==> src/rtl/free_list_pkg.sv <==
//==============================================================================
// Module   : free_list_pkg
// Brief    : Shared register-file sizing and physical tag type.
// Revision : 1.0
//==============================================================================
`default_nettype none

package free_list_pkg;

  localparam int FL_NUM_PHYS_REGS = 64;
  localparam int FL_NUM_ARCH_REGS = 32;
  localparam int FL_TAG_W         = $clog2(FL_NUM_PHYS_REGS);

  typedef logic [FL_TAG_W-1:0] phys_tag_t;

endpackage

`default_nettype wire

==> src/rtl/free_list.sv <==
//==============================================================================
// Module   : free_list
// Brief    : Circular free list of physical register tags with one-deep
//            branch checkpoint of the head pointer.
// Revision : 1.0
//==============================================================================
`default_nettype none

module free_list
  import free_list_pkg::*;
#(
  parameter  int NUM_PHYS_REGS = FL_NUM_PHYS_REGS,
  parameter  int NUM_ARCH_REGS = FL_NUM_ARCH_REGS,
  localparam int DEPTH         = NUM_PHYS_REGS - NUM_ARCH_REGS,
  localparam int TAG_W         = $clog2(NUM_PHYS_REGS)
) (
  input  logic             clock,
  input  logic             reset,
  input  logic             alloc_req,
  output logic             alloc_valid,
  output logic [TAG_W-1:0] alloc_tag,
  input  logic             free_en,
  input  logic [TAG_W-1:0] free_tag,
  input  logic             ckpt_en,
  input  logic             rollback,
  output logic [TAG_W-1:0] free_count,
  output logic             empty,
  output logic             full,
  output logic             free_err
);

  localparam int               IDX_W    = $clog2(DEPTH);
  localparam int               PTR_W    = IDX_W + 1;
  localparam logic [PTR_W-1:0] TAIL_RST = PTR_W'(DEPTH);

  logic [TAG_W-1:0] r_mem [DEPTH];
  logic [PTR_W-1:0] r_head;
  logic [PTR_W-1:0] r_tail;
  logic [PTR_W-1:0] r_ckpt_head;
  logic             r_free_err;

  logic [PTR_W-1:0] w_count;
  logic             w_empty;
  logic             w_full;
  logic             w_alloc_go;
  logic             w_free_go;
  logic [PTR_W-1:0] w_head_next;

  // Pointers carry a wrap bit, so the plain difference is the occupancy.
  assign w_count    = r_tail - r_head;
  assign w_empty    = (w_count == '0);
  assign w_full     = (w_count == TAIL_RST);
  assign w_alloc_go = alloc_req && !w_empty && !rollback;
  assign w_free_go  = free_en && !w_full;

  always_comb begin
    w_head_next = r_head;
    if (rollback) begin
      w_head_next = r_ckpt_head;
    end else if (w_alloc_go) begin
      w_head_next = r_head + PTR_W'(1);
    end
  end

  always_ff @(posedge clock) begin
    if (!reset) begin
      for (int i = 0; i < DEPTH; i++) begin
        r_mem[i] <= TAG_W'(NUM_ARCH_REGS + i);
      end
      r_head      <= '0;
      r_tail      <= TAIL_RST;
      r_ckpt_head <= '0;
      r_free_err  <= 1'b0;
    end else begin
      r_head <= w_head_next;
      if (w_free_go) begin
        r_mem[r_tail[IDX_W-1:0]] <= free_tag;
        r_tail                   <= r_tail + PTR_W'(1);
      end
      // Checkpoint holds the post-alloc head; a mispredict takes priority.
      if (ckpt_en && !rollback) begin
        r_ckpt_head <= w_head_next;
      end
      r_free_err <= free_en && w_full;
    end
  end

  assign alloc_tag   = r_mem[r_head[IDX_W-1:0]];
  assign alloc_valid = !w_empty;
  assign free_count  = TAG_W'(w_count);
  assign empty       = w_empty;
  assign full        = w_full;
  assign free_err    = r_free_err;

endmodule

`default_nettype wire

==> config.mk <==
export PLATFORM = asap7
export DESIGN_NAME = free_list
export DESIGN_NICKNAME = d
export VERILOG_FILES = /design/src/rtl/free_list_pkg.sv /design/src/rtl/free_list.sv
export SDC_FILE = /design/constraint.sdc
export NUM_CORES = 1
export LEC_CHECK = 0
export BUFFER_PORTS_ARGS = -buffer_cell BUFx4_ASAP7_75t_R
export CAP_MARGIN = 20
export CORE_MARGIN = 1
export CORE_UTILIZATION = 34
export CORNER = WC
export CTS_CLUSTER_SIZE = 10
export DETAILED_ROUTE_END_ITERATION = 7
export GPL_TIMING_DRIVEN = 0
export PLACE_DENSITY_LB_ADDON = 0.12
export REMOVE_ABC_BUFFERS = 1
export SLEW_MARGIN = 10
export SYNTH_ARGS = -nofsm -noshare
export SYNTH_HDL_FRONTEND = slang
export SYNTH_SLANG_ARGS = --single-unit
==> constraint.sdc <==
# times in ps, capacitances in fF
create_clock -name clock -period 890 [get_ports clock]
set_input_delay 44.5 -clock clock [delete_from_list [all_inputs] [get_ports clock]]
set_output_delay 44.5 -clock clock [all_outputs]
set_load 1 [all_outputs]
==> asap7_excerpts/config.mk <==
# Some lines of asap7/config.mk
# A value set with ?= is a default, which the design's own settings replace.
export DONT_USE_CELLS          = *x1p*_ASAP7* *xp*_ASAP7*
export DONT_USE_CELLS          += SDF* ICG*
export IO_PLACER_H             ?= M4
export IO_PLACER_V             ?= M5
export PLACE_DENSITY ?= 0.60
export MIN_ROUTING_LAYER       ?= M2
export MIN_CLK_ROUTING_LAYER   ?= M4
export MAX_ROUTING_LAYER       ?= M7
==> asap7_excerpts/tech.lef <==
# Some lines of asap7/lef/asap7_tech_1x_201209.lef
LAYER M1
  TYPE ROUTING ;
  DIRECTION VERTICAL ;
  PITCH 0.036 ;
  WIDTH 0.018 ;
END M1
LAYER M2
  TYPE ROUTING ;
  DIRECTION HORIZONTAL ;
  WIDTH 0.018 ;
  PITCH 0.045 0.036 ;
END M2
LAYER M3
  TYPE ROUTING ;
  DIRECTION VERTICAL ;
  PITCH 0.036 ;
  WIDTH 0.018 ;
END M3
LAYER M4
  TYPE ROUTING ;
  DIRECTION HORIZONTAL ;
  PITCH 0.048 ;
  WIDTH 0.024 ;
END M4
LAYER M5
  TYPE ROUTING ;
  DIRECTION VERTICAL ;
  PITCH 0.048 ;
  WIDTH 0.024 ;
END M5
LAYER M6
  TYPE ROUTING ;
  DIRECTION HORIZONTAL ;
  PITCH 0.064 ;
  WIDTH 0.032 ;
END M6
LAYER M7
  TYPE ROUTING ;
  DIRECTION VERTICAL ;
  PITCH 0.064 ;
  WIDTH 0.032 ;
  TYPE ROUTING ;
  DIRECTION VERTICAL ;
END M7
# Some lines of asap7/lef/asap7sc7p5t_28_R_1x_220121a.lef
SITE asap7sc7p5t
  CLASS CORE ;
  SIZE 0.054 BY 0.270 ;
END asap7sc7p5t
==> asap7_excerpts/setRC.tcl <==
# Some lines of asap7/setRC.tcl
# kohm/um and fF/um, for estimates until the routed wires are extracted.
set_layer_rc -layer M2 -resistance 4.62311E-02 -capacitance 1.84542E-01
set_layer_rc -layer M3 -resistance 3.63251E-02 -capacitance 1.53955E-01
set_layer_rc -layer M4 -resistance 2.03083E-02 -capacitance 1.89434E-01
set_layer_rc -layer M5 -resistance 1.93005E-02 -capacitance 1.71593E-01
set_layer_rc -layer M6 -resistance 1.18619E-02 -capacitance 1.76146E-01
set_layer_rc -layer M7 -resistance 1.25311E-02 -capacitance 1.47030E-01
set_wire_rc -signal -resistance 3.23151E-02 -capacitance 1.73323E-01
set_wire_rc -clock -resistance 5.13971E-02 -capacitance 1.44549E-01
==> asap7_excerpts/cells.lib <==
/* Parts of the Liberty data used for synthesis and timing (excerpt, values as in the source).
   Cells: for some kinds of gate, the type with the most total area after synthesis of run 1. Some
   cells of the worst setup path after synthesis of run 1 are included. Some of that path's arcs
   have their delay table, in full. The other tables are samples, cut to their first index points.
   Units and nominal conditions, the same in each file, are given once. Everything else is left out.
   */
/* asap7/lib/NLDM/asap7sc7p5t_AO_RVT_SS_nldm_211120.lib.gz */
library (asap7sc7p5t_AO_RVT_SS_nldm_211120) {
  delay_model : table_lookup;
  capacitive_load_unit (1,ff);
  leakage_power_unit : "1pW";
  time_unit : "1ps";
  voltage_unit : "1V";
  nom_temperature : 100;
  nom_voltage : 0.63;
  operating_conditions (PVT_0P63V_100C) {
    process : 1;
    temperature : 100;
    voltage : 0.63;
  }
  power_lut_template (power_template_7x7_x1) {
    variable_1 : input_transition_time;
    variable_2 : total_output_net_capacitance;
  }
  cell (AO21x1_ASAP7_75t_R) {
    area : 0.08748;
    leakage_power () {
      value : 1595.57;
    }
    pin (Y) {
      direction : output;
      function : "(A1 * A2) + (B)";
      internal_power () {
        related_pin : "B";
        when : "(!A1 * !A2)";
        rise_power (power_template_7x7_x1) {
          index_1 ("5, 10, 20");
          index_2 ("0.72, 1.44");
          values ( \
            "0.0825674, 0.085276", \
            "0.0801757, 0.0829891", \
            "0.0757783, 0.0782676" \
          );
        }
      }
    }
    pin (A1) {
      direction : input;
      capacitance : 0.514506;
      rise_capacitance : 0.514506;
      fall_capacitance : 0.50706;
    }
    pin (A2) {
      direction : input;
      capacitance : 0.528252;
      rise_capacitance : 0.528014;
      fall_capacitance : 0.528252;
    }
    pin (B) {
      direction : input;
      capacitance : 0.529141;
      rise_capacitance : 0.525341;
      fall_capacitance : 0.529141;
    }
  }
}
/* asap7/lib/NLDM/asap7sc7p5t_INVBUF_RVT_SS_nldm_220122.lib.gz */
library (asap7sc7p5t_INVBUF_RVT_SS_nldm_211120) {
  lu_table_template (delay_template_7x7_x1) {
    variable_1 : input_net_transition;
    variable_2 : total_output_net_capacitance;
  }
  cell (BUFx3_ASAP7_75t_R) {
    area : 0.08748;
    pin (Y) {
      direction : output;
      function : "A";
      timing () {
        related_pin : "A";
        timing_sense : positive_unate;
        timing_type : combinational;
        cell_fall (delay_template_7x7_x1) {
          index_1 ("5, 10, 20, 40, 80, 160, 320");
          index_2 ("1.44, 2.88, 5.76, 11.52, 23.04, 46.08, 92.16");
          values ( \
            "24.8193, 28.1881, 33.8516, 43.8214, 62.7618, 100.097, 174.548", \
            "26.432, 29.8185, 35.4588, 45.4512, 64.3912, 101.754, 176.216", \
            "30.0864, 33.4763, 39.1304, 49.1311, 68.0859, 105.434, 179.877", \
            "37.0392, 40.4033, 46.0787, 56.0753, 74.8951, 112.239, 186.67", \
            "47.6339, 51.3206, 57.2445, 67.4644, 86.3942, 123.388, 197.774", \
            "61.529, 65.5229, 72.0153, 82.5057, 101.724, 138.992, 212.794", \
            "79.2514, 83.8899, 91.0093, 102.165, 121.673, 158.937, 233.361" \
          );
        }
      }
    }
    pin (A) {
      direction : input;
      capacitance : 0.587707;
      rise_capacitance : 0.587656;
      fall_capacitance : 0.587707;
    }
  }
}
/* asap7/lib/NLDM/asap7sc7p5t_OA_RVT_SS_nldm_211120.lib.gz */
library (asap7sc7p5t_OA_RVT_SS_nldm_211120) {
  lu_table_template (delay_template_7x7_x1) {
    variable_1 : input_net_transition;
    variable_2 : total_output_net_capacitance;
  }
  cell (OA211x2_ASAP7_75t_R) {
    area : 0.11664;
    leakage_power () {
      value : 2244.72;
    }
    pin (Y) {
      direction : output;
      function : "(A1 * B * C) + (A2 * B * C)";
    }
    pin (A1) {
      direction : input;
      capacitance : 0.452518;
      rise_capacitance : 0.450054;
      fall_capacitance : 0.452518;
    }
    pin (A2) {
      direction : input;
      capacitance : 0.481403;
      rise_capacitance : 0.481403;
      fall_capacitance : 0.480953;
    }
    pin (B) {
      direction : input;
      capacitance : 0.364942;
      rise_capacitance : 0.364942;
      fall_capacitance : 0.359935;
    }
    pin (C) {
      direction : input;
      capacitance : 0.375156;
      rise_capacitance : 0.375156;
      fall_capacitance : 0.368269;
    }
  }
  cell (OA21x2_ASAP7_75t_R) {
    area : 0.10206;
    pin (Y) {
      direction : output;
      function : "(A1 * B) + (A2 * B)";
      timing () {
        related_pin : "A2";
        timing_sense : positive_unate;
        timing_type : combinational;
        cell_rise (delay_template_7x7_x1) {
          index_1 ("5, 10, 20, 40, 80, 160, 320");
          index_2 ("1.44, 2.88, 5.76, 11.52, 23.04, 46.08, 92.16");
          values ( \
            "29.5848, 35.3592, 45.4641, 64.3641, 101.466, 175.329, 322.85", \
            "31.1378, 36.9426, 47.0642, 66.0335, 103.02, 176.994, 324.393", \
            "34.4244, 40.1702, 50.2731, 69.1992, 106.305, 180.182, 327.698", \
            "40.7443, 46.4653, 56.5357, 75.4078, 112.544, 186.43, 333.962", \
            "50.5105, 56.3339, 66.6191, 85.5884, 122.577, 196.467, 344.012", \
            "64.0367, 69.9439, 80.5234, 99.415, 136.62, 210.302, 357.714", \
            "82.2653, 89.0499, 99.8085, 118.842, 156.047, 230.186, 377.94" \
          );
        }
      }
    }
    pin (A1) {
      direction : input;
      capacitance : 0.513005;
      rise_capacitance : 0.508331;
      fall_capacitance : 0.513005;
    }
    pin (A2) {
      direction : input;
      capacitance : 0.542924;
      rise_capacitance : 0.542924;
      fall_capacitance : 0.542145;
    }
    pin (B) {
      direction : input;
      capacitance : 0.531608;
      rise_capacitance : 0.531608;
      fall_capacitance : 0.525547;
    }
  }
}
/* asap7/lib/NLDM/asap7sc7p5t_SEQ_RVT_SS_nldm_220123.lib */
library (asap7sc7p5t_SEQ_RVT_SS_nldm_220123) {
  power_lut_template (passive_power_template_7x1) {
    variable_1 : input_transition_time;
  }
  cell (DFFHQNx1_ASAP7_75t_R) {
    area : 0.2916;
    leakage_power () {
      value : 3148.24;
    }
    pin (QN) {
      direction : output;
      function : "IQN";
    }
    pin (CLK) {
      direction : input;
      capacitance : 0.446638;
      rise_capacitance : 0.446567;
      fall_capacitance : 0.446638;
      internal_power () {
        when : "(!D * !QN)";
        fall_power (passive_power_template_7x1) {
          index_1 ("5, 10, 20");
          values ( \
            "0.451302, 0.449199, 0.445102" \
          );
        }
      }
    }
    pin (D) {
      direction : input;
      capacitance : 0.524726;
      rise_capacitance : 0.524726;
      fall_capacitance : 0.518657;
    }
    ff (IQN,IQNN) {
      clocked_on : "CLK";
      next_state : "!D";
    }
  }
}
/* asap7/lib/NLDM/asap7sc7p5t_SIMPLE_RVT_SS_nldm_211120.lib.gz */
library (asap7sc7p5t_SIMPLE_RVT_SS_nldm_211120) {
  cell (AND3x1_ASAP7_75t_R) {
    area : 0.08748;
    leakage_power () {
      value : 1507.8;
    }
    pin (Y) {
      direction : output;
      function : "(A * B * C)";
    }
    pin (A) {
      direction : input;
      capacitance : 0.548668;
      rise_capacitance : 0.547046;
      fall_capacitance : 0.548668;
    }
    pin (B) {
      direction : input;
      capacitance : 0.511133;
      rise_capacitance : 0.511133;
      fall_capacitance : 0.501984;
    }
    pin (C) {
      direction : input;
      capacitance : 0.510343;
      rise_capacitance : 0.510343;
      fall_capacitance : 0.499426;
    }
  }
  cell (NAND2x1_ASAP7_75t_R) {
    area : 0.08748;
    leakage_power () {
      value : 1019.9;
    }
    pin (Y) {
      direction : output;
      function : "(!A) + (!B)";
    }
    pin (A) {
      direction : input;
      capacitance : 0.924899;
      rise_capacitance : 0.924899;
      fall_capacitance : 0.89242;
    }
    pin (B) {
      direction : input;
      capacitance : 0.924444;
      rise_capacitance : 0.924352;
      fall_capacitance : 0.924444;
    }
  }
}
# Yosys cells after proc, flatten, opt, wreduce, memory -nomap -nowiden
# Memory sizes are Yosys's and may differ from the RTL's. A register that Yosys moved wholly into a read port is not among the register bits.
# Cells that the tools add are included.
# totals
word_cells	29
ram_bits	192
regBits	19
mem_count	1
# memory_table
name	words	word_bits	rd	rd_clocked_by_memory_dff	write_ports	line_no	rtl
r_mem	32	6	1	1	32	free_list.sv:36	logic [TAG_W-1:0] r_mem [DEPTH];
# classes
muxes	10
n_reduce_logical	10
n_addsub	3
n_eq_ne	1
# op_table
cell	n
two-way mux 6 bit	3
adder 6 x 1 -> 6 bit (second input constant)	2
two-way mux 5 bit	2
== test 6 bit (second input constant)	1
logical NOT 6 bit	1
OR reduction 6 bit	1
subtractor 6 bit	1
logical AND 1 bit	5
two-way mux 1 bit	5
logical NOT 1 bit	3

# Depth between registers and ports, before layout
# Gate-level depths: netlist of run 1.
# logic_depth
word_depth	9
depth_mapped	15
ltp_nobuf	10

# Worst setup path after synthesis of run 1
# Ideal clock, no wire load.
# synth_timing
path_type	register to register
start	register r_head[0]
end	memory r_mem[12][2] (netlist bit)
setup_ps	28.5
arrival_time_ps	667.7
stages_incl_launch_ff	15
synth_period_minus_slack_ps	696.2
n_path_buf	4
required_time_ps	861.5
slack_ps	193.8
cell_sequence	DFFHQNx1 BUFx6f INVx3 BUFx2 AND2x2 FAx1 XNOR2x2 XNOR2x2 OR4x1 OR3x1 OA21x2 BUFx4f BUFx3 NAND2x1 OA21x2
# synth_rtl
item	line_no	rtl
start, declared	free_list.sv:37	logic [PTR_W-1:0] r_head;
start signal, assigned	free_list.sv:75	r_head <= w_head_next;
end, declared	free_list.sv:36	

# Cells and area after synthesis of run 1, for the excerpt's cell types
# synth_cell_usage
cell	n	area_um2
DFFHQNx1	211	61.528
AO21x1	207	18.108
NAND2x1	197	17.234
OA211x2	96	11.197
OA21x2	107	10.920
AND3x1	110	9.623
BUFx3	5	0.437
types not in the excerpt (28)	542	45.344
all cells	1475	174.391

# Slew, load and delay along the worst setup path after synthesis of run 1
# Ideal clock, no wire load.
# synth_launch
path_type	register to register
launch_clk_at_ps	0.0
# synth_path_arcs
cell	pins	edges	input_transition_ps	output_load_fF	cell_delay_ps
DFFHQNx1	CLK->QN	rise->rise	0.0	1.12	71.3
BUFx6f	A->Y	rise->rise	34.2	6.30	35.1
INVx3	A->Y	rise->fall	21.6	3.42	15.8
BUFx2	A->Y	fall->fall	16.4	5.09	42.4
AND2x2	B->Y	fall->fall	32.3	1.40	38.0
FAx1	CI->CON	fall->rise	15.5	1.74	44.2
XNOR2x2	B->Y	rise->fall	91.4	0.77	68.2
XNOR2x2	B->Y	fall->fall	16.6	1.52	42.9
OR4x1	D->Y	fall->fall	19.7	1.67	67.6
OR3x1	C->Y	fall->fall	32.3	0.54	47.2
OA21x2	A2->Y	fall->fall	17.1	1.45	39.5
BUFx4f	A->Y	fall->fall	18.4	7.15	37.3
BUFx3	A->Y	fall->fall	25.0	5.44	40.2
NAND2x1	B->Y	fall->rise	25.5	3.19	35.9
OA21x2	A2->Y	rise->rise	60.6	0.52	42.1
# synth_path_end
arrival_time_ps	667.7
required_time_ps	861.5
slack_ps	193.8

==> report_table.html, run 1 <==
<table>
<tr><th>Metric</th><th>Value</th></tr>
<tr><th colspan="2">Clock tree</th></tr>
<tr><td>Number of buffers on the longest clock path</td><td>3</td></tr>
<tr><td>Clock H-tree levels</td><td>1</td></tr>
<tr><td>Master cell of the clock root buffer</td><td>BUFx8_ASAP7_75t_R</td></tr>
<tr><td>Count of clock tree sinks</td><td>211</td></tr>
<tr><td>Clock Latency Late Sink</td><td>136 ps</td></tr>
<tr><td>Total CTS buffers</td><td>25</td></tr>
<tr><td>TritonCTS clock tree</td><td>built</td></tr>
<tr><td>Clock Pin Slew Worst Setup and Hold Paths</td><td>18 ps</td></tr>
<tr><th colspan="2">Logic synthesis</th></tr>
<tr><td>Mean post-synth cell area</td><td>0.118 um^2</td></tr>
<tr><td>Unique cell type count in the Yosys netlist</td><td>35</td></tr>
<tr><td>Instance count of the mapped netlist</td><td>1475</td></tr>
<tr><td>Cell Area, Synth</td><td>174 um^2</td></tr>
<tr><td>Synthesized flop and latch total</td><td>211</td></tr>
<tr><td>Warning count from the yosys run</td><td>1</td></tr>
<tr><td>Part of the Yosys area used for sequential elements</td><td>35.3%</td></tr>
<tr><th colspan="2">Placement</th></tr>
<tr><td>IO Port Bufs</td><td>27</td></tr>
<tr><td>Placed inst area</td><td>182 um^2</td></tr>
<tr><td>RD Place Congestion</td><td>0.538</td></tr>
<tr><td>Placed Instances</td><td>1591</td></tr>
<tr><td>DPL Wire Length</td><td>2810 um</td></tr>
<tr><th colspan="2">Die</th></tr>
<tr><td>Std-Cell Core Area</td><td>506 um^2</td></tr>
<tr><td>Width of the chip</td><td>24.6 um</td></tr>
<tr><td>Std cell rows</td><td>83</td></tr>
<tr><td>Vertical die dimension</td><td>24.6 um</td></tr>
<tr><td>Total I/O pin count</td><td>28</td></tr>
<tr><td>Die footprint</td><td>607 um^2</td></tr>
<tr><td>Initial Utilization</td><td>34.5%</td></tr>
<tr><th colspan="2">STA</th></tr>
<tr><td>Max frequency</td><td>1140 MHz</td></tr>
<tr><td>Actual transition at the worst max-transition pin</td><td>251 ps</td></tr>
<tr><td>Endpoints failing setup</td><td>0</td></tr>
<tr><td>Unrepaired setup endpoints after global routing</td><td>false</td></tr>
<tr><td>Final count of pins violating max slew</td><td>0</td></tr>
<tr><td>Total negative setup slack</td><td>0 ps</td></tr>
<tr><td>Hold Fails Final Rpt</td><td>0</td></tr>
<tr><td>Skew final</td><td>14.6 ps</td></tr>
<tr><td>Final Cycle Share</td><td>98.4%</td></tr>
<tr><td>Minimum period implied by the final worst setup slack</td><td>875 ps</td></tr>
<tr><td>Worst-case headroom to the max-slew limit</td><td>21.6%</td></tr>
<tr><th colspan="2">Critical path</th></tr>
<tr><td>Type of element capturing the critical path</td><td>register</td></tr>
<tr><td>Startpoint type of the worst setup path</td><td>register</td></tr>
<tr><td>CP Data Required Time</td><td>995 ps</td></tr>
<tr><td>Critical-path maximum fanout</td><td>18</td></tr>
<tr><td>Worst setup path category</td><td>register to register</td></tr>
<tr><td>Arrival time at the worst endpoint</td><td>981 ps</td></tr>
<tr><th colspan="2">Finish</th></tr>
<tr><td>Area used by multi-input combinational logic</td><td>97.2 um^2</td></tr>
<tr><td>Fill cell count</td><td>2475</td></tr>
<tr><td>Number of nets in the layout</td><td>1484</td></tr>
<tr><td>Area growth, synth to finish</td><td>10.5%</td></tr>
<tr><td>Post-route insts no fill</td><td>1647</td></tr>
<tr><td>Antenna cells</td><td>0</td></tr>
<tr><td>Post-layout utilization of the core</td><td>38.1%</td></tr>
<tr><td>Top library cells by usage in the layout, fill and taps aside</td><td>AO21x1_ASAP7_75t_R (207), DFFHQNx1_ASAP7_75t_R (207), NAND2x1_ASAP7_75t_R (197)</td></tr>
<tr><td>Ratio of cells with drive above 1 in the final layout</td><td>31.2%</td></tr>
<tr><td>Reg area</td><td>61.6 um^2</td></tr>
<tr><td>Layout Cell Area excl Fill</td><td>193 um^2</td></tr>
<tr><th colspan="2">Detailed routing</th></tr>
<tr><td>Detail-routed via count per cell</td><td>7.82</td></tr>
<tr><td>Post-detailed-route DRC marker count</td><td>0</td></tr>
<tr><td>Routed len/inst</td><td>2.72 um</td></tr>
<tr><td>Initial DRC count</td><td>274</td></tr>
<tr><td>Via Count</td><td>12900</td></tr>
<tr><td>Antenna Nets Post-Route</td><td>0</td></tr>
<tr><td>Aggregate routed wire length</td><td>4480 um</td></tr>
<tr><td>Length of the first detailed-routing pass in iterations</td><td>4</td></tr>
<tr><th colspan="2">Global route</th></tr>
<tr><td>Wire length of the first global-routing pass</td><td>6660 um</td></tr>
<tr><td>Pin count of the biggest net entering global routing</td><td>81</td></tr>
<tr><td>Aggregate global-route resource usage</td><td>8.68%</td></tr>
<tr><td>Remaining global-route overflow</td><td>0</td></tr>
<tr><td>Vias in the first global route</td><td>11400</td></tr>
<tr><th colspan="2">Pwr</th></tr>
<tr><td>Worst VDD drop</td><td>1.14 mV</td></tr>
<tr><td>Power density over the cells</td><td>2880 mW/mm^2</td></tr>
<tr><td>Leakage power</td><td>2.89 uW</td></tr>
<tr><th colspan="2">Outcome</th></tr>
<tr><td>Status</td><td>complete, no violations</td></tr>
<tr><th colspan="2">Hold path</th></tr>
<tr><td>Hold WC Path Type</td><td>input pin to register</td></tr>
<tr><th colspan="2">Run</th></tr>
<tr><td>Maxcap violations</td><td>0</td></tr>
</table>
## cells by family (layout without fill, tap and decap cells)
group | after synthesis | in the layout | synth area share [%]
buffers and inverters | 254 | 260 | 9.05
AND/OR/NAND/NOR | 531 | 531 | 27.2
adder cells (fa/ha/maj) | 4 | 4 | 0.343
XOR/XNOR | 9 | 9 | 0.828
flip-flops | 211 | 211 | 35.3
AO/OA/AOI/OAI | 466 | 466 | 27.3
## path summary, 6_finish.rpt
kind	depth (start not counted)	from	endpoint	slack (ps)
worst min-delay path	2	free_tag[2]	r_mem[20][2]	5
worst max register to register	15	r_head[1]	r_mem[2][5]	15
worst max-delay path	15	r_head[1]	r_mem[2][5]	15
worst min register to register	2	r_mem[15][2]	r_mem[15][2]	99
## layout make-up
class | instances | share of cell area [%]
flip-flops and latches | 211 | 32.0
inverters | 117 | 2.80
multi-input cells | 1010 | 50.5
clock buffers | 35 | 4.31
repair buffers | 106 | 7.70
well taps | 166 | 2.51
clock inverters | 2 | 0.242
## flip-flops by register name, indices dropped and copies added, names as in the netlist
| name | flops |
|---|---|
| r_mem | 192 |
| r_ckpt_head | 6 |
| r_head | 6 |
| r_tail | 6 |
| free_err | 1 |
## worst max-delay path, cell delays in order (launching register included)
cell and delay [ps]:
DFFHQNx3_ASAP7_75t_R 110, BUFx12_ASAP7_75t_R 55, BUFx12_ASAP7_75t_R 53, INVx5_ASAP7_75t_R 43
FAx1_ASAP7_75t_R 49, XNOR2x2_ASAP7_75t_R 57, XNOR2x2_ASAP7_75t_R 55, OR4x1_ASAP7_75t_R 78
NOR3x2_ASAP7_75t_R 29, AOI211x1_ASAP7_75t_R 49, BUFx3_ASAP7_75t_R 55, BUFx3_ASAP7_75t_R 42
BUFx3_ASAP7_75t_R 40, BUFx3_ASAP7_75t_R 40, NAND2x1_ASAP7_75t_R 26, OA21x2_ASAP7_75t_R 34
## where the power goes
group	switching [uW]	internal, uW
sequential	2.41	227
clock	94.5	152
combinational	40.9	35.7
total	138	414
## through the flow
stage	total power, uW	hold WS (ps)	setup slack (ps)
2_1_floorplan	282	47.4	-1353
3_3_place_gp	308	91.5	-2236
3_5_place_dp	312	91.3	-183
4_1_cts	558	1.95	23.5
5_1_grt	570	2.31	0.247
6_report	555	5.12	14.7
## what timing repair did
item / 4_1_cts / 5_1_grt
gates resized for setup: 8 / 1
pin swaps: 3 / 0
gates cloned: 0 / 0
endpoints found under the hold margin: 24 / 0
setup buffers: 7 / 2
hold buffers: 10 / 0
setup endpoints to repair: 198 / 13
## metal layers
| metal | wire length, um | track usage (%) | vias to the layer above |
|---|---|---|---|
| M7 | 0 | 0 | - |
| M6 | 0 | 0 | 0 |
| M3 | 2100 | 16.9 | 454 |
| M1 | - | - | 4986 |
| M4 | 229 | 1.16 | 51 |
| M2 | 2090 | 22.8 | 7385 |
| M5 | 63 | 1.25 | 0 |
## cell usage after synthesis (all sizes together)
cell	count	area, um^2
AOI211	8	1.40
DFFHQN	211	61.5
XOR2	3	0.481
AO21	207	18.1
BUF	137	10.5
AO32	5	0.583
AND2	79	6.91
AND3	110	9.62
OR4	12	1.22
NOR3	1	0.160
MAJ	3	0.394
AND4	11	1.12
OR3	48	4.21
OA31	1	0.219
OAI21	8	0.933
AO211	1	0.233
AND5	5	0.583
NOR2	57	4.99
AO221	6	0.875
OR2	4	0.350
AOI21	27	3.15
XNOR2	6	0.962
INV	117	5.23
NAND2	204	18.3
OA211	96	11.2
OA21	107	10.9
FA	1	0.204
(Power assumes the default switching activity.)
==> inputs of run 2 (changes only) <==
--- a/config.mk
+++ b/config.mk
@@ -9,3 +9,5 @@
 export CAP_MARGIN = 20
-export CORE_MARGIN = 1
+export CELL_PAD_IN_SITES_DETAIL_PLACEMENT = 1
+export CELL_PAD_IN_SITES_GLOBAL_PLACEMENT = 2
+export CORE_MARGIN = 2.5
 export CORE_UTILIZATION = 34
--- a/constraint.sdc
+++ b/constraint.sdc
@@ -4,2 +4,2 @@
 set_output_delay 44.5 -clock clock [all_outputs]
-set_load 1 [all_outputs]
+set_load 5 [all_outputs]
==> run 2 against run 1 <==
  * Sequential cell count unchanged
  * Count of clock-buffer cells in the layout unchanged
  * Combinational power increased by 9.5%
  * Sequential share of layout area shrank 0.17 points
  * Die area grew 26%
  * First-iteration DRC count decreased by 34%
  * Cell count increased by 0.18%
  * Non-clock buffer count increased by 3
  * Final area rose by 0.54%
==> report_table.html, run 2 (synthesis gave the netlist of run 1 again) <==
<table>
<tr><th>Metric</th><th>Value</th></tr>
<tr><th colspan="2">Outcome</th></tr>
<tr><td>Status</td><td>complete, no violations</td></tr>
<tr><th colspan="2">Critical path</th></tr>
<tr><td>Arrival time at the worst endpoint</td><td>974 ps</td></tr>
<tr><td>RR Endpoint</td><td>r_mem[11][0]</td></tr>
<tr><td>Register-to-Register Setup Slack</td><td>21 ps</td></tr>
<tr><td>Worst r2r src</td><td>r_head[1]</td></tr>
<tr><td>FF-to-FF path depth</td><td>16</td></tr>
<tr><td>Critical Path Source</td><td>r_head[1]</td></tr>
<tr><td>Critical-path maximum fanout</td><td>26</td></tr>
<tr><td>Type of element capturing the critical path</td><td>register</td></tr>
<tr><td>Worst setup path category</td><td>register to register</td></tr>
<tr><td>Endpoint of the worst setup timing path</td><td>r_mem[11][0]</td></tr>
<tr><td>CP Data Required Time</td><td>995 ps</td></tr>
<tr><td>Startpoint type of the worst setup path</td><td>register</td></tr>
<tr><th colspan="2">Pwr</th></tr>
<tr><td>Leakage power</td><td>2.92 uW</td></tr>
<tr><td>Fraction of power consumed by the clock network</td><td>43.7%</td></tr>
<tr><td>Share of power burned in registers</td><td>41.0%</td></tr>
<tr><td>Pwr Total</td><td>562 uW</td></tr>
<tr><td>Switching power share of the total</td><td>25.6%</td></tr>
<tr><td>Power density over the cells</td><td>2900 mW/mm^2</td></tr>
<tr><td>Internal power</td><td>415 uW</td></tr>
<tr><td>Net switching power figure</td><td>144 uW</td></tr>
<tr><td>Share of total power in combinational logic</td><td>15.3%</td></tr>
<tr><td>Worst VDD drop</td><td>1.35 mV</td></tr>
<tr><th colspan="2">STA</th></tr>
<tr><td>Final Cycle Share</td><td>97.7%</td></tr>
<tr><td>Actual transition at the worst max-transition pin</td><td>185 ps</td></tr>
<tr><td>Unrepaired setup endpoints after global routing</td><td>true</td></tr>
<tr><td>Worst-case headroom to the max-slew limit</td><td>42.2%</td></tr>
<tr><td>Endpoints failing setup</td><td>0</td></tr>
<tr><td>Skew final</td><td>13.0 ps</td></tr>
<tr><td>Crit path setup slack, layout</td><td>20.9 ps</td></tr>
<tr><td>Minimum period implied by the final worst setup slack</td><td>869 ps</td></tr>
<tr><td>Hold Fails Final Rpt</td><td>0</td></tr>
<tr><td>Max frequency</td><td>1150 MHz</td></tr>
<tr><td>Final count of pins violating max slew</td><td>0</td></tr>
<tr><th colspan="2">Placement</th></tr>
<tr><td>Pre-CTS setup slack</td><td>-178 ps</td></tr>
<tr><td>DPL Wire Length</td><td>3120 um</td></tr>
<tr><td>RD Place Congestion</td><td>0.534</td></tr>
<tr><td>Placed inst area</td><td>183 um^2</td></tr>
<tr><td>IO Port Bufs</td><td>27</td></tr>
<tr><th colspan="2">Die</th></tr>
<tr><td>Total I/O pin count</td><td>28</td></tr>
<tr><td>Width of the chip</td><td>27.6 um</td></tr>
<tr><td>Initial Utilization</td><td>34.5%</td></tr>
<tr><td>Vertical die dimension</td><td>27.6 um</td></tr>
<tr><td>Die footprint</td><td>764 um^2</td></tr>
<tr><td>Std-Cell Core Area</td><td>506 um^2</td></tr>
<tr><td>Std cell rows</td><td>83</td></tr>
<tr><th colspan="2">Finish</th></tr>
<tr><td>Layout Cell Area excl Fill</td><td>194 um^2</td></tr>
<tr><td>Ratio of cells with drive above 1 in the final layout</td><td>31.4%</td></tr>
<tr><td>Max FFs per register</td><td>192</td></tr>
<tr><td>Post-layout utilization of the core</td><td>38.3%</td></tr>
<tr><td>Antenna cells</td><td>0</td></tr>
<tr><td>Number of nets in the layout</td><td>1487</td></tr>
<tr><td>Register name with the most flops</td><td>r_mem</td></tr>
<tr><td>Top library cells by usage in the layout, fill and taps aside</td><td>AO21x1_ASAP7_75t_R (207), DFFHQNx1_ASAP7_75t_R (207), NAND2x1_ASAP7_75t_R (196)</td></tr>
<tr><td>Fill cell count</td><td>2965</td></tr>
<tr><td>Area used by multi-input combinational logic</td><td>97.3 um^2</td></tr>
<tr><td>Reg area</td><td>61.6 um^2</td></tr>
<tr><td>Area growth, synth to finish</td><td>11.1%</td></tr>
<tr><th colspan="2">Hold path</th></tr>
<tr><td>Hold WC Path Type</td><td>input pin to register</td></tr>
<tr><th colspan="2">Clock tree</th></tr>
<tr><td>Master cell of the clock root buffer</td><td>BUFx8_ASAP7_75t_R</td></tr>
<tr><td>Count of clock tree sinks</td><td>211</td></tr>
<tr><td>Number of buffers on the longest clock path</td><td>3</td></tr>
<tr><td>Clock Latency Late Sink</td><td>135 ps</td></tr>
<tr><td>Clock Pin Slew Worst Setup and Hold Paths</td><td>17 ps</td></tr>
<tr><td>Clock H-tree levels</td><td>1</td></tr>
<tr><td>TritonCTS clock tree</td><td>built</td></tr>
<tr><td>Total CTS buffers</td><td>25</td></tr>
<tr><th colspan="2">Detailed routing</th></tr>
<tr><td>Initial DRC count</td><td>182</td></tr>
<tr><td>Detail-routed via count per cell</td><td>7.89</td></tr>
<tr><td>Post-detailed-route DRC marker count</td><td>0</td></tr>
<tr><td>Length of the first detailed-routing pass in iterations</td><td>4</td></tr>
<tr><td>Via Count</td><td>13000</td></tr>
<tr><td>Aggregate routed wire length</td><td>4770 um</td></tr>
<tr><td>Routed len/inst</td><td>2.89 um</td></tr>
<tr><td>Antenna Nets Post-Route</td><td>0</td></tr>
<tr><th colspan="2">Global route</th></tr>
<tr><td>Remaining global-route overflow</td><td>0</td></tr>
<tr><td>Wire length of the first global-routing pass</td><td>7100 um</td></tr>
<tr><td>Aggregate global-route resource usage</td><td>7.33%</td></tr>
<tr><td>Pin count of the biggest net entering global routing</td><td>62</td></tr>
<tr><td>Vias in the first global route</td><td>11900</td></tr>
<tr><th colspan="2">Run</th></tr>
<tr><td>Maxcap violations</td><td>0</td></tr>
</table>
[run 2: layout make-up]
cell class                 instances  share of cell area [%]
timing repair buffer             109                    8.13
multi-input combinational       1010                    50.2
clock inverter                     2                   0.241
tap                              166                    2.50
clock buffer                      35                    4.29
sequential                       211                    31.8
inverter                         117                    2.81
[run 2: worst min path at each step]
stage          depth (start not counted)              to        start  slack, ps
6_report                               2     r_mem[2][3]  free_tag[3]          4
5_1_grt                                2     r_mem[2][3]  free_tag[3]          2
4_1_cts                                4  r_ckpt_head[4]      ckpt_en        0.6
3_5_place_dp                           2        free_err      free_en         93
3_3_place_gp                           2        free_err      free_en         93
2_1_floorplan                          1        free_err      free_en         47
[run 2: worst max-delay path, cell delays in order (launching register included)]
cell                  delay, ps
DFFHQNx3_ASAP7_75t_R        116
BUFx16f_ASAP7_75t_R          49
BUFx16f_ASAP7_75t_R          45
INVx11_ASAP7_75t_R           28
FAx1_ASAP7_75t_R             45
XNOR2x2_ASAP7_75t_R          56
XNOR2x2_ASAP7_75t_R          55
OR4x1_ASAP7_75t_R            71
NOR3x2_ASAP7_75t_R           32
BUFx6f_ASAP7_75t_R           33
AOI21x1_ASAP7_75t_R          18
BUFx4f_ASAP7_75t_R           40
BUFx4f_ASAP7_75t_R           42
BUFx6f_ASAP7_75t_R           35
BUFx6f_ASAP7_75t_R           33
NAND2x1_ASAP7_75t_R          47
OA21x2_ASAP7_75t_R           47
[run 2: routing by layer]
| metal | routed length, um | GRT usage, % | share of wire (%) | vias to the layer above |
|---|---|---|---|---|
| M1 | - | - | - | 4991 |
| M6 | 0 | 0 | 0 | 0 |
| M4 | 227 | 1.10 | 4.8 | 49 |
| M5 | 56 | 0.901 | 1.2 | 2 |
| M7 | 0 | 0 | 0 | - |
| M3 | 2230 | 14.5 | 47 | 406 |
| M2 | 2260 | 18.8 | 47 | 7577 |
[run 2: repair_timing]
| action | CTS | global route |
|---|---|---|
| pin swaps | 3 | 2 |
| hold buffers | 9 | 0 |
| setup buffers | 7 | 2 |
| hold endpoints to repair | 22 | 0 |
| resized for setup | 6 | 9 |
| cloned | 0 | 0 |
| endpoints found under the setup margin | 177 | 67 |
[run 2: power by group through the flow]
stage          clock network [uW]  registers, uW  logic [uW]
6_report                      246            230        86.2
5_1_grt                       258            230        90.5
4_1_cts                       250            230        86.7
3_3_place_gp                    0            240        75.0
2_1_floorplan                   0            238        48.8
3_5_place_dp                    0            237        82.6
[run 2: metrics by stage]
step	instances	hold WS, ps	setup TNS (ps)
2_1_floorplan	1338	47.4	-255640
3_3_place_gp	1531	93.4	-438809
3_5_place_dp	1595	92.6	-10955
4_1_cts	1648	0.629	0
5_1_grt	1650	1.78	-5.31
6_report	1650	3.89	0
==> inputs of run 3 (changes only) <==
CORE_UTILIZATION = 30   (was 34)
clock period = 860 ps   (was 890 ps; I/O delays follow)
==> run 3 against run 2 <==
  * Sequential share of layout area decreased by 0.25 points
  * Largest cell class unchanged
  * Worst hold slack improved by 4.2 ps
  * Critical path type unchanged
  * First-iteration DRC count increased by 23%
  * Clock power increased by 3%
==> report_table.html, run 3 (synthesis gave the netlist of run 1 again) <==
<table>
<tr><th>Metric</th><th>Value</th></tr>
<tr><th colspan="2">Outcome</th></tr>
<tr><td>Status</td><td>complete, no violations</td></tr>
<tr><th colspan="2">Run</th></tr>
<tr><td>Maxcap violations</td><td>0</td></tr>
<tr><th colspan="2">Placement</th></tr>
<tr><td>DPL Wire Length</td><td>3200 um</td></tr>
<tr><td>IO Port Bufs</td><td>27</td></tr>
<tr><td>Placed inst area</td><td>183 um^2</td></tr>
<tr><td>RD Place Congestion</td><td>0.539</td></tr>
<tr><th colspan="2">STA</th></tr>
<tr><td>Worst-case headroom to the max-slew limit</td><td>42.3%</td></tr>
<tr><td>Actual transition at the worst max-transition pin</td><td>185 ps</td></tr>
<tr><td>Hold Fails Final Rpt</td><td>0</td></tr>
<tr><td>Minimum period implied by the final worst setup slack</td><td>831 ps</td></tr>
<tr><td>Final count of pins violating max slew</td><td>0</td></tr>
<tr><td>Final Cycle Share</td><td>96.6%</td></tr>
<tr><td>Skew final</td><td>15.1 ps</td></tr>
<tr><td>Unrepaired setup endpoints after global routing</td><td>false</td></tr>
<tr><td>Max frequency</td><td>1200 MHz</td></tr>
<tr><td>Endpoints failing setup</td><td>0</td></tr>
<tr><th colspan="2">Pwr</th></tr>
<tr><td>Worst VDD drop</td><td>1.05 mV</td></tr>
<tr><td>Leakage power</td><td>2.95 uW</td></tr>
<tr><td>Power density over the cells</td><td>2990 mW/mm^2</td></tr>
<tr><td>Pwr Total</td><td>583 uW</td></tr>
<tr><th colspan="2">Finish</th></tr>
<tr><td>Area used by multi-input combinational logic</td><td>97.3 um^2</td></tr>
<tr><td>Top library cells by usage in the layout, fill and taps aside</td><td>AO21x1_ASAP7_75t_R (207), DFFHQNx1_ASAP7_75t_R (207), NAND2x1_ASAP7_75t_R (196)</td></tr>
<tr><td>Number of nets in the layout</td><td>1493</td></tr>
<tr><td>Antenna cells</td><td>0</td></tr>
<tr><td>Register name with the most flops</td><td>r_mem</td></tr>
<tr><td>Fill cell count</td><td>3216</td></tr>
<tr><td>Area growth, synth to finish</td><td>11.9%</td></tr>
<tr><td>Layout Cell Area excl Fill</td><td>195 um^2</td></tr>
<tr><td>Ratio of cells with drive above 1 in the final layout</td><td>31.7%</td></tr>
<tr><td>Reg area</td><td>61.6 um^2</td></tr>
<tr><td>Post-layout utilization of the core</td><td>34.2%</td></tr>
<tr><td>Max FFs per register</td><td>192</td></tr>
<tr><th colspan="2">Clock tree</th></tr>
<tr><td>Clock Pin Slew Worst Setup and Hold Paths</td><td>18 ps</td></tr>
<tr><td>Count of clock tree sinks</td><td>211</td></tr>
<tr><td>Master cell of the clock root buffer</td><td>BUFx8_ASAP7_75t_R</td></tr>
<tr><td>Total CTS buffers</td><td>25</td></tr>
<tr><td>TritonCTS clock tree</td><td>built</td></tr>
<tr><td>Clock H-tree levels</td><td>1</td></tr>
<tr><td>Number of buffers on the longest clock path</td><td>3</td></tr>
<tr><td>Clock Latency Late Sink</td><td>134 ps</td></tr>
<tr><th colspan="2">Critical path</th></tr>
<tr><td>Worst setup path category</td><td>register to register</td></tr>
<tr><td>Worst r2r src</td><td>r_head[1]</td></tr>
<tr><td>Endpoint of the worst setup timing path</td><td>r_mem[8][5]</td></tr>
<tr><td>Startpoint type of the worst setup path</td><td>register</td></tr>
<tr><td>Critical-path maximum fanout</td><td>24</td></tr>
<tr><td>Arrival time at the worst endpoint</td><td>940 ps</td></tr>
<tr><td>Slowest CP cell</td><td>DFFHQNx3_ASAP7_75t_R</td></tr>
<tr><td>Type of element capturing the critical path</td><td>register</td></tr>
<tr><td>RR Endpoint</td><td>r_mem[8][5]</td></tr>
<tr><td>Slowest Stage Delay on Critical Path</td><td>119 ps</td></tr>
<tr><td>Critical Path Source</td><td>r_head[1]</td></tr>
<tr><td>Crit path cell chain</td><td>BUFx16f -&gt; BUFx16f -&gt; CKINVDCx12 -&gt; FAx1 -&gt; XNOR2x2 -&gt; XNOR2x2 -&gt; OR4x1 -&gt; OR3x1 -&gt; OA21x2 -&gt; BUFx6f -&gt; BUFx12 -&gt; NAND2x1 -&gt; OA21x2</td></tr>
<tr><td>Register-to-Register Setup Slack</td><td>29 ps</td></tr>
<tr><td>CP Data Required Time</td><td>969 ps</td></tr>
<tr><td>FF-to-FF path depth</td><td>13</td></tr>
<tr><th colspan="2">Detailed routing</th></tr>
<tr><td>Sum of M4 wire segment lengths after detailed routing</td><td>217 um</td></tr>
<tr><td>Initial DRC count</td><td>224</td></tr>
<tr><td>Post-detailed-route DRC marker count</td><td>0</td></tr>
<tr><td>M3 Routed Length</td><td>2420 um</td></tr>
<tr><td>Routed M2 length</td><td>2380 um</td></tr>
<tr><td>Via Count</td><td>13000</td></tr>
<tr><td>Length of the first detailed-routing pass in iterations</td><td>3</td></tr>
<tr><td>Routed len/inst</td><td>3.05 um</td></tr>
<tr><td>Detail-routed via count per cell</td><td>7.83</td></tr>
<tr><td>Aggregate routed wire length</td><td>5080 um</td></tr>
<tr><td>Antenna Nets Post-Route</td><td>0</td></tr>
<tr><th colspan="2">Global route</th></tr>
<tr><td>Wire length of the first global-routing pass</td><td>7360 um</td></tr>
<tr><td>Vias in the first global route</td><td>12000</td></tr>
<tr><td>Aggregate global-route resource usage</td><td>6.88%</td></tr>
<tr><td>Pin count of the biggest net entering global routing</td><td>70</td></tr>
<tr><td>Remaining global-route overflow</td><td>0</td></tr>
<tr><th colspan="2">Die</th></tr>
<tr><td>Total I/O pin count</td><td>28</td></tr>
<tr><td>Width of the chip</td><td>29.1 um</td></tr>
<tr><td>Std-Cell Core Area</td><td>571 um^2</td></tr>
<tr><td>Initial Utilization</td><td>30.5%</td></tr>
<tr><td>Vertical die dimension</td><td>29.1 um</td></tr>
<tr><td>Std cell rows</td><td>88</td></tr>
<tr><td>Die footprint</td><td>847 um^2</td></tr>
<tr><th colspan="2">Hold path</th></tr>
<tr><td>Hold WC Path Type</td><td>input pin to register</td></tr>
</table>
-- run 3: cell count changes in the layout (fill, tap and decap cells not counted), moves of 3 or more --
cell / before / now
BUFx12_ASAP7_75t_R: 3 / 6
BUFx2_ASAP7_75t_R: 26 / 35
BUFx4f_ASAP7_75t_R: 17 / 8
BUFx6f_ASAP7_75t_R: 21 / 25
-- run 3: worst min-delay path by stage --
stage / from / to / slack (ps) / cells after the start
6_report: free_tag[4] / r_mem[16][4] / 8 / 2
5_1_grt: free_tag[1] / r_mem[7][1] / 3 / 2
4_1_cts: free_tag[2] / r_mem[5][2] / 2 / 2
3_5_place_dp: free_en / free_err / 91 / 2
3_3_place_gp: free_en / free_err / 91 / 2
2_1_floorplan: free_en / free_err / 46 / 1
-- run 3: repair_timing --
| action | in CTS | in global routing |
|---|---|---|
| resized for setup | 14 | 19 |
| endpoints found under the setup margin | 212 | 75 |
| hold endpoints to repair | 38 | 2 |
| pin swaps | 4 | 4 |
| hold buffers | 9 | 1 |
| setup buffers | 9 | 6 |
| gates cloned | 0 | 2 |
-- run 3: per-stage QoR --
step	hold slack (ps)	setup slack (ps)	TNS [ps]	cells
global route	2.97	1.93	0	1666
global placement	90.7	-2395	-455511	1541
finish	8.06	29.1	0	1666
floorplan	45.9	-1400	-262369	1338
CTS	1.77	-0.325	-0.325	1657
detailed placement	91.2	-238	-21672	1602
-- run 3: power by group --
group	total, uW	switching [uW]	leakage, uW	internal (uW)
clock	254	97.6	0.178	157
sequential	238	2.55	0.628	235
combinational	91.0	50.3	2.14	38.5
-- run 3: cell type report --
type                       instances  area share [%]
sequential                       211            31.6
clock inverter                     1           0.164
clock buffer                      36            4.29
inverter                         117            3.13
multi-input combinational       1010            49.8
tap                              176            2.63
timing repair buffer             114            8.33
timing repair inverter             1          0.0597
-- run 3: critical path: cells and delay by family (launching register included) --
kind | cells | cell delay, ps
simple gates | 3 | 174
buf+inv | 5 | 215
compound gates | 2 | 117
fa+ha+maj | 1 | 39
xor+xnor | 2 | 111
flops | 1 | 119
-- run 3: routing by layer --
layer / track usage (%) / up-vias / share of wire [%]
M5: 0.871 / 0 / 1.3
M7: 0 / - / 0
M6: 0 / 0 / 0
M4: 1.20 / 57 / 4.3
M1: - / 5004 / -
M3: 13.8 / 359 / 48
M2: 17.3 / 7627 / 47
